### src/rtl/ctrl_pipe.sv
// ctrl_pipe: decodes the ID opcode and carries its control bundle through ID/EX, EX/MEM, MEM/WB with hazard/stall/flush handling.
// Ports: clk, rst_n (async low); ext_stall freezes everything; id_* describe the ID instruction;
// hz_stall/if_flush/br_jmp are combinational front-end controls; ex_*/mem_*/wb_* are per-stage controls;
// illegal pulses after an illegal opcode leaves ID; stall_cnt saturates on hazard stalls.
module ctrl_pipe #(
  parameter int OPW = 4,
  parameter int RAW = 4,
  parameter int CNTW = 16,
  parameter int HAZARD_EN = 1
) (
  input  logic            clk,
  input  logic            rst_n,
  input  logic            ext_stall,
  input  logic            id_valid,
  input  logic [OPW-1:0]  id_opcode,
  input  logic [RAW-1:0]  id_rs,
  input  logic [RAW-1:0]  id_rt,
  input  logic [RAW-1:0]  id_dst,
  input  logic            id_br_taken,
  output logic            hz_stall,
  output logic            if_flush,
  output logic            br_jmp,
  output logic            illegal,
  output logic [1:0]      ex_alu_op,
  output logic            ex_alu_sel0,
  output logic            ex_alu_sel1,
  output logic            ex_reg_swp,
  output logic            mem_rd,
  output logic            mem_wrt,
  output logic            mem_byte,
  output logic            wb_reg_wrt,
  output logic [1:0]      wb_reg_src,
  output logic [RAW-1:0]  wb_dst,
  output logic [CNTW-1:0] stall_cnt
);
  // Bundle layout: {aluOp[1:0], sel0, sel1, rd, wrt, byte, regWrt, regSrc[1:0]}
  logic [9:0] dec, idEx;
  logic [5:0] exMem;
  logic [2:0] memWb;
  logic [RAW-1:0] idExDst, exMemDst, memWbDst;
  logic isBr, isJmp, legal, upperNz, illegalOp;
  assign upperNz = |(id_opcode >> 4);
  always_comb begin
    dec = '0;
    isBr = 1'b0;
    isJmp = 1'b0;
    legal = 1'b1;
    case (id_opcode[3:0])
      4'b1111: dec = 10'b00_0_0_0_0_0_1_10;
      4'b1000: dec = 10'b00_0_1_0_0_0_1_10;
      4'b1001: dec = 10'b11_0_1_0_0_0_1_10;
      4'b1010: dec = 10'b10_1_0_1_0_1_1_00;
      4'b1011: dec = 10'b10_1_0_0_1_1_0_00;
      4'b1100: dec = 10'b10_1_0_1_0_0_1_00;
      4'b1101: dec = 10'b10_1_0_0_1_0_0_00;
      4'b0100, 4'b0101, 4'b0110: isBr = 1'b1;
      4'b0001: isJmp = 1'b1;
      default: legal = 1'b0;
    endcase
    if (upperNz || !id_valid) begin
      dec = '0;
      isBr = 1'b0;
      isJmp = 1'b0;
    end
  end
  assign illegalOp = id_valid & (upperNz | ~legal);
  assign hz_stall = (HAZARD_EN != 0) && !ext_stall && id_valid && idEx[5] &&
                    (idExDst == id_rs || idExDst == id_rt);
  assign if_flush = id_valid & ~hz_stall & ~ext_stall & (isJmp | (isBr & id_br_taken));
  assign br_jmp = isJmp;
  assign ex_alu_op = idEx[9:8];
  assign ex_alu_sel0 = idEx[7];
  assign ex_alu_sel1 = idEx[6];
  assign ex_reg_swp = 1'b0;
  assign mem_rd = exMem[5];
  assign mem_wrt = exMem[4];
  assign mem_byte = exMem[3];
  assign wb_reg_wrt = memWb[2];
  assign wb_reg_src = memWb[1:0];
  assign wb_dst = memWbDst;
  always_ff @(posedge clk or negedge rst_n)
    if (!rst_n) begin
      idEx <= '0;
      idExDst <= '0;
      exMem <= '0;
      exMemDst <= '0;
      memWb <= '0;
      memWbDst <= '0;
      illegal <= 1'b0;
      stall_cnt <= '0;
    end else if (!ext_stall) begin
      idEx <= hz_stall ? '0 : dec;
      // Bubbles carry dst 0 so a stale address never looks like a live load target.
      idExDst <= (hz_stall || dec == '0) ? '0 : id_dst;
      exMem <= idEx[5:0];
      exMemDst <= idExDst;
      memWb <= exMem[2:0];
      memWbDst <= exMemDst;
      illegal <= illegalOp & ~hz_stall;
      if (hz_stall && stall_cnt != '1) stall_cnt <= stall_cnt + CNTW'(1);
    end
endmodule

### config.mk
export PLATFORM = asap7
export DESIGN_NAME = ctrl_pipe
export DESIGN_NICKNAME = d
export VERILOG_FILES = /design/src/rtl/ctrl_pipe.sv
export SDC_FILE = /design/constraint.sdc
export NUM_CORES = 1
export LEC_CHECK = 0
export BUFFER_PORTS_ARGS = -buffer_cell BUFx2_ASAP7_75t_R
export CORE_AREA = 1.5 1.5 10.3 10.5
export CORNER = WC
export DETAILED_ROUTE_END_ITERATION = 7
export DIE_AREA = 0 0 11.8 12
export GPL_TIMING_DRIVEN = 0
export MAX_ROUTING_LAYER = M5
export PLACE_DENSITY = 0.7
export RECOVER_POWER = 100
export SLEW_MARGIN = 0
export SYNTH_ARGS = -nofsm -noshare
export SYNTH_HDL_FRONTEND = slang
export SYNTH_SLANG_ARGS = --single-unit
### constraint.sdc
# times in ps, capacitances in fF
create_clock -name clk -period 610 [get_ports clk]
set_input_delay 122 -clock clk [delete_from_list [all_inputs] [get_ports clk]]
set_output_delay 122 -clock clk [all_outputs]
set_load 1 [all_outputs]
### asap7_excerpts/config.mk
# From asap7/config.mk (excerpt)
# The design's config.mk overrides what is set with ?=.
export DONT_USE_CELLS          = *x1p*_ASAP7* *xp*_ASAP7*
export DONT_USE_CELLS          += SDF* ICG*
export IO_PLACER_H             ?= M4
export IO_PLACER_V             ?= M5
export PLACE_DENSITY ?= 0.60
export MIN_ROUTING_LAYER       ?= M2
export MIN_CLK_ROUTING_LAYER   ?= M4
export MAX_ROUTING_LAYER       ?= M7
### asap7_excerpts/tech.lef
# From asap7/lef/asap7_tech_1x_201209.lef (excerpt)
LAYER M2
  TYPE ROUTING ;
  DIRECTION HORIZONTAL ;
  WIDTH 0.018 ;
  PITCH 0.045 0.036 ;
END M2
LAYER M3
  TYPE ROUTING ;
  DIRECTION VERTICAL ;
  PITCH 0.036 ;
  WIDTH 0.018 ;
END M3
LAYER M4
  TYPE ROUTING ;
  DIRECTION HORIZONTAL ;
  PITCH 0.048 ;
  WIDTH 0.024 ;
END M4
LAYER M5
  TYPE ROUTING ;
  DIRECTION VERTICAL ;
  PITCH 0.048 ;
  WIDTH 0.024 ;
END M5
LAYER M6
  TYPE ROUTING ;
  DIRECTION HORIZONTAL ;
  PITCH 0.064 ;
  WIDTH 0.032 ;
END M6
LAYER M7
  TYPE ROUTING ;
  DIRECTION VERTICAL ;
  PITCH 0.064 ;
  WIDTH 0.032 ;
  TYPE ROUTING ;
  DIRECTION VERTICAL ;
END M7
# From asap7/lef/asap7sc7p5t_28_R_1x_220121a.lef (excerpt)
SITE asap7sc7p5t
  CLASS CORE ;
  SIZE 0.054 BY 0.270 ;
END asap7sc7p5t
### asap7_excerpts/setRC.tcl
# From asap7/setRC.tcl (excerpt)
# Resistance in kohm and capacitance in fF, per um of wire. Final timing uses extracted values instead.
set_layer_rc -layer M2 -resistance 4.62311E-02 -capacitance 1.84542E-01
set_layer_rc -layer M3 -resistance 3.63251E-02 -capacitance 1.53955E-01
set_layer_rc -layer M4 -resistance 2.03083E-02 -capacitance 1.89434E-01
set_layer_rc -layer M5 -resistance 1.93005E-02 -capacitance 1.71593E-01
set_layer_rc -layer M6 -resistance 1.18619E-02 -capacitance 1.76146E-01
set_layer_rc -layer M7 -resistance 1.25311E-02 -capacitance 1.47030E-01
set_wire_rc -signal -resistance 3.23151E-02 -capacitance 1.73323E-01
set_wire_rc -clock -resistance 5.13971E-02 -capacitance 1.44549E-01
### asap7_excerpts/cells.lib
/* An excerpt, not the whole library; the values are those that the flow read. Cells: for some kinds
   of gate, the type with the most total area after synthesis (run 1). It also covers part of the
   worst setup path after synthesis (run 1). Some of that path's arcs have their delay table, in
   full. All files have the units and conditions of the first. Everything else is left out. */
/* asap7/lib/NLDM/asap7sc7p5t_INVBUF_RVT_SS_nldm_220122.lib.gz */
library (asap7sc7p5t_INVBUF_RVT_SS_nldm_211120) {
  delay_model : table_lookup;
  capacitive_load_unit (1,ff);
  leakage_power_unit : "1pW";
  time_unit : "1ps";
  voltage_unit : "1V";
  nom_temperature : 100;
  nom_voltage : 0.63;
  operating_conditions (PVT_0P63V_100C) {
    process : 1;
    temperature : 100;
    voltage : 0.63;
  }
  cell (INVx1_ASAP7_75t_R) {
    area : 0.04374;
    leakage_power () {
      value : 707.158;
    }
    pin (Y) {
      direction : output;
      function : "!A";
    }
    pin (A) {
      direction : input;
      capacitance : 0.578766;
    }
  }
}
/* asap7/lib/NLDM/asap7sc7p5t_SEQ_RVT_SS_nldm_220123.lib */
library (asap7sc7p5t_SEQ_RVT_SS_nldm_220123) {
  lu_table_template (delay_template_7x7) {
    variable_1 : input_net_transition;
    variable_2 : total_output_net_capacitance;
  }
  cell (DFFASRHQNx1_ASAP7_75t_R) {
    area : 0.37908;
    leakage_power () {
      value : 4004.39;
    }
    pin (QN) {
      direction : output;
      function : "IQN";
      timing () {
        related_pin : "CLK";
        timing_sense : non_unate;
        timing_type : rising_edge;
        cell_fall (delay_template_7x7) {
          index_1 ("5, 10, 20, 40, 80, 160, 320");
          index_2 ("0.72, 1.44, 2.88, 5.76, 11.52, 23.04, 46.08");
          values ( \
            "80.3453, 89.6984, 103.894, 124.444, 157.11, 215.258, 327.35", \
            "82.1774, 91.5516, 105.75, 126.286, 158.988, 217.08, 329.112", \
            "85.879, 95.2297, 109.433, 129.978, 162.66, 220.817, 332.963", \
            "92.7843, 102.134, 116.347, 136.878, 169.595, 227.733, 339.94", \
            "103.8, 113.186, 127.4, 147.952, 180.674, 238.76, 350.848", \
            "119.48, 128.851, 143.06, 163.615, 196.357, 254.443, 366.515", \
            "141.763, 151.05, 165.217, 185.76, 218.484, 276.574, 388.898" \
          );
        }
      }
    }
    pin (CLK) {
      direction : input;
      capacitance : 0.433982;
    }
    pin (D) {
      direction : input;
      capacitance : 0.527811;
    }
    pin (RESETN) {
      direction : input;
      capacitance : 0.704025;
    }
    pin (SETN) {
      direction : input;
      capacitance : 1.02641;
    }
    ff (IQN,IQNN) {
      clear : "!SETN";
      clocked_on : "CLK";
      next_state : "!D";
      preset : "!RESETN";
    }
  }
}
/* asap7/lib/NLDM/asap7sc7p5t_SIMPLE_RVT_SS_nldm_211120.lib.gz */
library (asap7sc7p5t_SIMPLE_RVT_SS_nldm_211120) {
  lu_table_template (delay_template_7x7_x1) {
    variable_1 : input_net_transition;
    variable_2 : total_output_net_capacitance;
  }
  cell (NOR3x2_ASAP7_75t_R) {
    area : 0.2916;
    pin (Y) {
      direction : output;
      function : "(!A * !B * !C)";
      timing () {
        related_pin : "B";
        timing_sense : negative_unate;
        timing_type : combinational;
        cell_rise (delay_template_7x7_x1) {
          index_1 ("5, 10, 20, 40, 80, 160, 320");
          index_2 ("1.44, 2.88, 5.76, 11.52, 23.04, 46.08, 92.16");
          values ( \
            "17.0301, 21.7391, 31.044, 49.5577, 86.4599, 160.253, 307.821", \
            "18.5067, 23.2497, 32.5885, 51.1265, 88.0448, 161.834, 309.416", \
            "21.0559, 25.8162, 35.2014, 53.7673, 90.6691, 164.488, 312.063", \
            "24.7078, 30.2821, 40.0415, 58.6328, 95.5715, 169.483, 317", \
            "28.9238, 35.7626, 47.5064, 67.9997, 105.066, 178.954, 326.438", \
            "32.6446, 41.6706, 56.8974, 81.7732, 123.151, 197.022, 344.625", \
            "34.0703, 46.3588, 66.7468, 98.5193, 150.441, 233.592, 382.624" \
          );
        }
      }
    }
    pin (A) {
      direction : input;
      capacitance : 2.50344;
    }
    pin (B) {
      direction : input;
      capacitance : 2.43679;
    }
    pin (C) {
      direction : input;
      capacitance : 2.24021;
    }
  }
  cell (OR3x2_ASAP7_75t_R) {
    area : 0.10206;
    pin (Y) {
      direction : output;
      function : "(A) + (B) + (C)";
      timing () {
        related_pin : "A";
        timing_sense : positive_unate;
        timing_type : combinational;
        cell_fall (delay_template_7x7_x1) {
          index_1 ("5, 10, 20, 40, 80, 160, 320");
          index_2 ("1.44, 2.88, 5.76, 11.52, 23.04, 46.08, 92.16");
          values ( \
            "51.1194, 57.5381, 67.6837, 84.4046, 114.037, 170.513, 282.342", \
            "51.9509, 58.3748, 68.5143, 85.2434, 114.881, 171.363, 283.191", \
            "54.0732, 60.5037, 70.6478, 87.3701, 117.013, 173.489, 285.343", \
            "59.2447, 65.664, 75.7995, 92.5381, 122.189, 178.692, 290.516", \
            "70.4982, 76.9385, 87.0434, 103.805, 133.522, 190.006, 301.823", \
            "86.8614, 93.5856, 104.203, 121.497, 151.642, 208.072, 319.87", \
            "109.759, 116.902, 127.941, 145.408, 175.981, 233.115, 344.993" \
          );
        }
      }
    }
    pin (A) {
      direction : input;
      capacitance : 0.54974;
    }
    pin (B) {
      direction : input;
      capacitance : 0.50876;
    }
    pin (C) {
      direction : input;
      capacitance : 0.538296;
    }
  }
  cell (XNOR2x1_ASAP7_75t_R) {
    area : 0.17496;
    leakage_power () {
      value : 3323.63;
    }
    pin (Y) {
      direction : output;
      function : "(A * B) + (!A * !B)";
    }
    pin (A) {
      direction : input;
      capacitance : 1.3931;
    }
    pin (B) {
      direction : input;
      capacitance : 1.40192;
    }
  }
}
### The excerpt's cells in the synthesized netlist (run 1)

Instances and area
* DFFASRHQNx1: number 45, area 17.059 sq um
* XNOR2x1: number 16, area 2.799 sq um
* INVx1: number 45, area 1.968 sq um
* NOR3x2: number 1, area 0.292 sq um
* OR3x2: number 2, area 0.204 sq um
* other types (27): number 126, area 12.845 sq um
* total: number 235, area 35.167 sq um

### Cell delays on the worst setup path before layout (run 1)

No wires, ideal clock.

* path type: flip-flop to flip-flop
* launch clock arrival: 0.0 ps

Arc by arc
* DFFASRHQNx1: arc CLK to QN, edges rise to fall, slew at the input 0.0 ps, output load 3.62 fF, cell delay 107.3 ps
* OR3x2: arc A to Y, edges fall to fall, slew at the input 67.0 ps, output load 2.87 fF, cell delay 73.2 ps
* OR5x1: arc C to Y, edges fall to fall, slew at the input 31.4 ps, output load 1.12 fF, cell delay 76.0 ps
* BUFx6f: arc A to Y, edges fall to fall, slew at the input 30.7 ps, output load 5.44 fF, cell delay 35.5 ps
* NOR3x2: arc B to Y, edges fall to rise, slew at the input 16.8 ps, output load 3.67 fF, cell delay 27.6 ps
* BUFx12f: arc A to Y, edges rise to rise, slew at the input 42.6 ps, output load 6.49 fF, cell delay 34.1 ps
* OR4x1: arc D to Y, edges rise to rise, slew at the input 15.8 ps, output load 1.40 fF, cell delay 29.8 ps
* XNOR2x1: arc B to Y, edges rise to rise, slew at the input 26.1 ps, output load 0.53 fF, cell delay 32.3 ps

* data arrival time: 415.7 ps
* required time: 572.6 ps
* setup slack: 156.9 ps

==> results of run 1 <==
[per-layer routing]
metal | global-route usage, % | part of all wire [%]
M7 | - | 0
M3 | 10.34 | 46
M2 | 13.07 | 43
M4 | 1.964 | 5.8
M6 | - | 0
M5 | 2.430 | 5.4
[cell usage after synthesis, types with 2 or more instances]
master	count	area [um2]
XNOR2x1	16	2.799
AO22x1	8	1.050
OA21x2	18	1.837
DFFASRHQNx1	45	17.06
BUFx2	17	1.239
OR3x2	2	0.2041
AND3x1	3	0.2624
OR5x1	2	0.2333
AO32x1	6	0.6998
OR4x1	8	0.8165
AO21x1	5	0.4374
NAND2x1	16	1.400
AND4x1	4	0.4082
BUFx12f	2	0.5249
BUFx6f	2	0.2916
NOR2x1	2	0.1750
AOI21x1	2	0.2333
XNOR2x2	5	0.8019
OR2x2	3	0.2624
OR3x1	13	1.137
INVx1	45	1.968
[flip-flops by register name (all words and copies together) (netlist names)]
register and cells:
illegal 1, wb_dst 4, stall_cnt 16, idExDst 4, memWb 2, idEx 9
exMem 5, exMemDst 4
[cell type report]
| cell class | instances | area [um2] | share of cell area [%] |
|---|---|---|---|
| plain buffers | 21 | 1.604 | 3.750 |
| clock buffers | 5 | 0.3645 | 0.8524 |
| clock inverters | 3 | 0.2624 | 0.6137 |
| inverters | 46 | 2.012 | 4.705 |
| multi-input cells | 121 | 13.75 | 32.15 |
| flip-flops and latches | 45 | 17.06 | 39.89 |
| well taps | 64 | 1.866 | 4.364 |
| tie cells | 47 | 2.056 | 4.807 |
| repair buffers | 52 | 3.791 | 8.865 |
[kinds of logic (layout without fill, tap and decap cells)]
family                    Yosys count  in the layout  synth area share (%)
xor gates and xnor gates           22             22                 10.70
and+or+nand+nor                    58             58                 16.09
buffers and inverters              67            127                 11.61
AOI/OAI and AO/OA                  41             41                 12.85
other                               2             47                0.2488
DFF                                45             45                 48.51
[cell usage in the layout (no fill, tap or decap)]
master | Yosys | routed
OR2x2 | 3 | 3
AO22x1 | 8 | 8
TIELOx1 | 1 | 2
AOI21x1 | 2 | 2
BUFx2 | 17 | 77
DFFASRHQNx1 | 45 | 45
AND4x1 | 4 | 4
AND2x2 | 1 | 1
OR3x1 | 13 | 13
BUFx6f | 2 | 1
NOR2x1 | 2 | 3
NOR3x1 | 0 | 1
OA21x2 | 18 | 18
OA211x2 | 1 | 1
TIEHIx1 | 1 | 45
AO21x1 | 5 | 5
OR2x4 | 1 | 1
XNOR2x1 | 16 | 16
NAND2x1 | 16 | 16
INVx4 | 0 | 1
INVx1 | 45 | 46
OR5x1 | 2 | 2
AND3x1 | 3 | 3
AND5x1 | 1 | 1
XOR2x2 | 1 | 1
INVx5 | 0 | 1
AO32x1 | 6 | 6
XNOR2x2 | 5 | 5
OR3x2 | 2 | 2
OR4x1 | 8 | 8
AOI22x1 | 1 | 1
INVx3 | 0 | 1
[stage by stage]
step / setup slack [ps] / hold WS, ps / std cells / util [%] / total power, mW
global route: 5.363 / 9.158 / 404 / 56.58 / 0.1155
global placement: 103.9 / 90.50 / 394 / 56.42 / 0.08011
detailed placement: 101.0 / 91.06 / 394 / 56.42 / 0.08032
CTS: 23.95 / 49.98 / 402 / 57.25 / 0.1114
finish: 25.90 / 17.31 / 404 / 56.58 / 0.1108
floorplan: 156.9 / 85.03 / 280 / - / 0.07211
[worst max path at each step]
stage	from	end	slack [ps]	cells past startpoint
floorplan	stall_cnt[0]	stall_cnt[2]	157	7
finish	idExDst[2]	if_flush	26	6
global placement	id_rs[3]	if_flush	104	7
detailed placement	id_rs[3]	if_flush	101	7
CTS	idExDst[2]	if_flush	24	6
global route	idExDst[2]	if_flush	5	6
[power groups by stage]
stage,combinational [mW],clock [mW],sequential [mW]
CTS,0.0242,0.0325,0.0547
detailed placement,0.0241,0,0.0562
global route,0.0258,0.0348,0.0550
global placement,0.0239,0,0.0562
floorplan,0.0163,0,0.0558
finish,0.0240,0.0322,0.0547
[worst reg2reg max path: stages (launching register included)]
cell         delay, ps
DFFASRHQNx1        134
OR3x2               80
OR5x1               72
BUFx2               44
NOR3x1              40
BUFx2               61
OR3x1               42
XNOR2x1             34
==> flow_summary.ini, run 1 <==
[worst_setup_path]
worst-setup-path-type = register to output pin
crit_slowest_cell = DFFASRHQNx1
crit_path_cell_trace = XNOR2x2, OR4x1, AO21x1, AND3x1, AND3x1, BUFx2
crit_family = flip-flops
reg2reg_slack_ps = 76
arrival_ps = 462
worst_setup_path_end_kind = output pin
reg2reg_depth = 7
timing.rr.end = stall_cnt[6]
worstPathMaxFanout = 3
slowest_delay_ps = 121
crit_buf_inv = 1
cp-start-kind = register
crit_top_cell = AND3x1
worst-endpoint-required_ps = 488
r2r_start = stall_cnt[0]

[global_routing]
overflow = 0
grt.total_usage_pct = 7.327
grt_max_degree = 46
grt_pass1_wl_mm = 1.037
grt_pass1_vias = 2182

[power_and_ir_drop]
pwr-share-clk_pct = 29.0
p_leak_nw = 411.2
power.density_nw_per_um2 = 2591
p_sw_share_pct = 34.37
p_comb_share_pct = 21.6
power_frac_seq_pct = 49.3
power_switching_mw = 0.03808
intPower_mw = 0.07229
vdd_drop_max_mv = 0.8380

[detailed_routing]
routed-wl-m3_um = 290
ant_nets = 0
route.m4.wl_um = 37
via_per_inst = 5.661
post_drt_wl_per_cell_um = 1.572
wirelength_um = 635
first_iter_violations = 39
drt_first_pass_iters = 4
via_count = 2287
route.layer.m2.wl_um = 272
route.detailed.drc = 0

[clock_network]
clock-sinks = 45
numCtsBuffers = 5
root_buffer = BUFx2
htree_levels = 2
clkSlewWorstSetupHoldPaths_ps = 68
insertion_delay_ps = 85
cts_resized = 0
clk_path_buf_depth = 2
cts_setup_buffers = 0
tritoncts = done
hold_buffers = 0

[floorplanning]
initial_core_util_pct = 46.53
rows = 32
die_h_um = 12
dieArea_um2 = 141.6
ioPinCount = 56
core_area_um2 = 75.58
dieWidth_um = 11.80

[final_layout]
syn2layout_area_growth_pct = 21.60
diodes = 0
fin_nets = 360
drive_gt1_share_pct = 33.24
n_fill_cell = 465
post-route-cell-area_um2 = 42.76

[synthesis]
synth.avg_cell_area_um2 = 0.1496
synth.distinct_cells = 32
synth_area_um2 = 35.17
netlist_instances = 235
ys_warn_count = 1
ys_seq_area_share_pct = 48.51
synth-seq-cells = 45
synth-main-ff-cell = DFFASRHQNx1
async_flop_share_pct = 100.0

[worst_hold_path]
hold_path.class = input pin to async pin

[sta]
rsz0062_at_grt = false
final-hold-violation-count = 0
setup_viol = 0
slew-limit-headroom_pct = 57.81
tightest_slew_ps = 135.0
tns_ps = 0
period_minus_slack_ps = 584.1
fmax_mhz = 1712
skew_ps = 9.709
slew_viol_final = 0
period_share_pct = 95.75

[place]
io_buffer_count = 50
placed_area_um2 = 42.65
dpl.hpwl_um = 495.5
gp_congestion = 0.5334

[flow_run]
drv_cap = 0

[run_status]
outcome = complete, no violations
Note: power is estimated with default switching activity, not from simulation.
==> run 2, diff against run 1 <==
--- a/config.mk
+++ b/config.mk
@@ -6,10 +6,10 @@
 export NUM_CORES = 1
 export LEC_CHECK = 0
 export BUFFER_PORTS_ARGS = -buffer_cell BUFx2_ASAP7_75t_R
-export CORE_AREA = 1.5 1.5 10.3 10.5
+export CORE_AREA = 0.8 0.8 9.6 9.8
 export CORNER = WC
 export DETAILED_ROUTE_END_ITERATION = 7
-export DIE_AREA = 0 0 11.8 12
+export DIE_AREA = 0 0 10.4 10.6
 export GPL_TIMING_DRIVEN = 0
 export MAX_ROUTING_LAYER = M5
 export PLACE_DENSITY = 0.7
==> constraint.sdc (replaced) <==
# times in ps, capacitances in fF
create_clock -name clk -period 730 [get_ports clk]
set_input_delay 146 -clock clk [delete_from_list [all_inputs] [get_ports clk]]
set_output_delay 146 -clock clk [all_outputs]
set_load 1 [all_outputs]
==> flow_summary.ini, run 2 (synthesis gave the netlist of run 1 again) <==
[final_layout]
regMostFlops = stall_cnt
top_regs = stall_cnt: 16 flops, idEx: 9 flops, exMem: 5 flops
n_fill_cell = 468
final_cell_mix = 77 x BUFx2, 46 x INVx1, 45 x DFFASRHQNx1, 45 x TIEHIx1, 18 x OA21x2
largest_reg_flops = 16
drive_gt1_share_pct = 33.24
diodes = 0
fin_nets = 360
final_common_cell = BUFx2
syn2layout_area_growth_pct = 21.89

[floorplanning]
initial_core_util_pct = 45.12
rows = 33
dieArea_um2 = 110.2
core_area_um2 = 77.94
dieWidth_um = 10.40
die_h_um = 10.60
ioPinCount = 56

[sta]
layout_setup_ws_ps = 118.7
fmax_mhz = 1636
period_share_pct = 83.74
period_minus_slack_ps = 611.3
rsz0062_at_grt = false
setup_viol = 0
tns_ps = 0
final-hold-violation-count = 0
slew-limit-headroom_pct = 56.25
slew_viol_final = 0
skew_ps = 9.071
tightest_slew_ps = 140.0

[detailed_routing]
via_count = 2312
drt_first_pass_iters = 2
route.detailed.drc = 0
route.m4.wl_um = 43
ant_nets = 0
via_per_inst = 5.695
first_iter_violations = 42
post_drt_wl_per_cell_um = 1.438
route.layer.m2.wl_um = 238
wirelength_um = 584
routed-wl-m3_um = 275

[run_status]
outcome = complete, no violations

[place]
gp_congestion = 0.5905
io_buffer_count = 50
post-place-ws_ps = 177.1
dpl.hpwl_um = 443

[worst_setup_path]
worst-setup-path-type = register to output pin
crit_family = flip-flops
cp-start-kind = register
slowest_delay_ps = 118
worstPathMaxFanout = 9
crit_slowest_cell = DFFASRHQNx1
arrival_ps = 465
worst-endpoint-required_ps = 584
crit_buf_inv = 3
crit_path_cell_trace = XNOR2x2, OR4x1, AO21x1, BUFx2, INVx1, BUFx2
crit_top_cell = BUFx2
worst_setup_path_end_kind = output pin

[clock_network]
tritoncts = done
cts_setup_buffers = 0
clock-sinks = 45
hold_buffers = 0
insertion_delay_ps = 82
clk_path_buf_depth = 2
cts_resized = 0
root_buffer = BUFx2
numCtsBuffers = 5
clkSlewWorstSetupHoldPaths_ps = 63
htree_levels = 2

[worst_hold_path]
hold_path.class = input pin to async pin

[power_and_ir_drop]
power.density_nw_per_um2 = 2215
p_leak_nw = 412.2
vdd_drop_max_mv = 0.8062

[global_routing]
grt_max_degree = 46
grt_pass1_vias = 2215
grt.total_usage_pct = 8.830
grt_pass1_wl_um = 978
overflow = 0

[flow_run]
drv_cap = 0
==> run 2: final cells by class <==
cell class | instances | area [um2] | share of cell area, %
Buffer | 21 | 1.560 | 3.639
Clock buffer | 6 | 0.5686 | 1.327
Clock inverter | 2 | 0.1458 | 0.3401
Tie cell | 47 | 2.056 | 4.796
Sequential cell | 45 | 17.06 | 39.80
Tap cell | 66 | 1.925 | 4.490
Multi-Input combinational cell | 121 | 13.75 | 32.07
Inverter | 46 | 2.012 | 4.694
Timing Repair Buffer | 52 | 3.791 | 8.844
==> run 2: power breakdown <==
group,leakage [nW],switching [mW],internal [mW],total [mW]
registers,96.3,0.00242,0.0431,0.0457
clock network,11.1,0.0181,0.0110,0.0292
logic,305,0.0100,0.00981,0.0201
total,412,0.0306,0.0640,0.0949
==> run 2: metrics by stage <==
step	cells	area, um2	total power [mW]	hold slack, ps	utilization [%]
5_1_grt	406	42.87	0.09874	47.29	54.99
3_5_place_dp	396	42.70	0.06709	91.73	54.79
6_report	406	42.87	0.09494	52.73	54.99
3_3_place_gp	396	42.70	0.06688	90.39	54.79
2_1_floorplan	280	37.14	0.06031	85.03	-
4_1_cts	404	43.42	0.09580	79.34	55.71
==> run 2: path summary, 6_finish.rpt <==
kind,startpoint,endpoint,slack [ps],cells after the start
max reg2reg,stall_cnt[0],stall_cnt[8],200,7
min,rst_n,idEx[8],53,1
min in group clk,id_dst[2],idExDst[2],82,2
max,idExDst[3],hz_stall,119,6
min reg2reg,stall_cnt[15],stall_cnt[14],89,1
max in group asynchronous,rst_n,stall_cnt[6],544,2
==> run 2: layer usage <==
metal  global-route usage, %  vias to the layer above  part of all wire, %
M5                     2.452                        0                  4.5
M4                     1.635                       35                  7.4
M1                         -                      884                    -
M2                     15.63                     1267                   41
M6                         -                        0                    0
M7                         -                        -                    0
M3                     13.53                      126                   47
==> run 3, diff against run 2 <==
==> constraint.sdc (replaced) <==
# times in ps, capacitances in fF
create_clock -name clk -period 570 [get_ports clk]
set_input_delay 114 -clock clk [delete_from_list [all_inputs] [get_ports clk]]
set_output_delay 114 -clock clk [all_outputs]
set_load 1 [all_outputs]
==> flow_summary.ini, run 3 (synthesis gave the netlist of run 1 again) <==
[run_status]
outcome = complete, no violations

[floorplanning]
initial_core_util_pct = 45.12
ioPinCount = 56
dieArea_um2 = 110.2
die_h_um = 10.60
rows = 33
core_area_um2 = 77.94
dieWidth_um = 10.40

[power_and_ir_drop]
vdd_drop_max_mv = 1.031
p_leak_nw = 420.1
power.density_nw_per_um2 = 2815

[sta]
setup_viol = 0
final-hold-violation-count = 0
layout_setup_ws_ps = 4.979
slew_viol_final = 0
period_minus_slack_ps = 565.0
skew_ps = 9.026
slew-limit-headroom_pct = 56.13
tns_ps = 0
fmax_mhz = 1770
rsz0062_at_grt = true
tightest_slew_ps = 140.4
holdWs_ps = 20.94
period_share_pct = 99.13

[final_layout]
final_util_pct = 55.41
n_fill_cell = 467
diodes = 0
multiInputGateArea_um2 = 13.75
syn2layout_area_growth_pct = 22.80
regMostFlops = stall_cnt
fin_nets = 364
post-route-cell-area_um2 = 43.19
final_cell_mix = 80 x BUFx2, 45 x INVx1, 45 x DFFASRHQNx1, 45 x TIEHIx1, 18 x OA21x2
top_regs = stall_cnt: 16 flops, idEx: 9 flops, exMem: 5 flops
final_common_cell = BUFx2
ff_latch_area_um2 = 17.06
largest_reg_flops = 16
drive_gt1_share_pct = 34.30

[clock_network]
clk_path_buf_depth = 2
root_buffer = BUFx2
tritoncts = done
hold_buffers = 0
insertion_delay_ps = 82
numCtsBuffers = 5
clock-sinks = 45
clkSlewWorstSetupHoldPaths_ps = 63
htree_levels = 2

[worst_setup_path]
arrival_ps = 451
worst_setup_path_end_kind = output pin
r2r_start = stall_cnt[0]
worst-endpoint-required_ps = 456
crit_path_start = idExDst[1]
worst-setup-path-type = register to output pin
cp-start-kind = register
worstPathMaxFanout = 3

[detailed_routing]
route.m4.wl_um = 44
route.detailed.drc = 0
first_iter_violations = 49
post_drt_wl_per_cell_um = 1.434
drt_first_pass_iters = 2
routed-wl-m3_um = 275
wirelength_um = 588
route.layer.m2.wl_um = 240
via_count = 2332
via_per_inst = 5.688
ant_nets = 0

[flow_run]
drv_cap = 0

[worst_hold_path]
hold_path.class = input pin to async pin

[place]
placed_area_um2 = 42.70
gp_congestion = 0.5905
post-place-ws_ps = 81.09
io_buffer_count = 50
dpl.hpwl_um = 443

[global_routing]
grt_pass1_wl_um = 978
grt_pass1_vias = 2215
grt_max_degree = 46
grt.total_usage_pct = 8.830
overflow = 0
[run 3: what timing repair did]
item                       CTS  global route
setup buffers                0             4
setup endpoints to repair    0             2
hold endpoints to repair     0             0
resized for setup            0             1
[run 3: final timing paths]
check / endpoint / slack [ps] / cells past startpoint
setup / recovery: if_flush / 5 / 6
hold / removal: idEx[8] / 21 / 1
setup reg to reg: stall_cnt[8] / 40 / 7
hold reg to reg: stall_cnt[14] / 89 / 1
max in group asynchronous: stall_cnt[6] / 415 / 2
min in group clk: idExDst[2] / 51 / 2
[run 3: per-layer routing]
layer | GRT usage [%] | vias to the layer above | part of all wire [%]
M7 | - | - | 0
M6 | - | 0 | 0
M5 | 2.452 | 0 | 4.6
M4 | 1.635 | 36 | 7.5
M3 | 13.53 | 124 | 47
M2 | 15.63 | 1280 | 41
M1 | - | 892 | -
[run 3: per-stage QoR]
stage          total power [mW]  instances
5_1_grt                  0.1265        410
4_1_cts                  0.1226        404
3_5_place_dp            0.08580        396
3_3_place_gp            0.08554        396
6_report                 0.1216        410
2_1_floorplan           0.07715        280
[run 3: layout make-up]
class	instances	area share, %
tie cells	47	4.760
clock inverters	2	0.3376
repair buffers	56	9.487
well taps	66	4.456
clock buffers	6	1.317
multi-input cells	121	31.84
inverters	46	4.693
plain buffers	21	3.612
flip-flops and latches	45	39.50
[run 3: worst max-delay path, cell delays in order, from the launching register on]
cell and delay [ps]:
DFFASRHQNx1 129, XNOR2x1 44, OR4x1 65, AO21x1 43, AND3x1 36, AND3x1 26, BUFx3 27
[run 3: power by group]
group	switching (mW)	internal (mW)	total, mW
clock network	0.0232	0.0141	0.0373
registers	0.00307	0.0553	0.0584
logic	0.0129	0.0127	0.0258
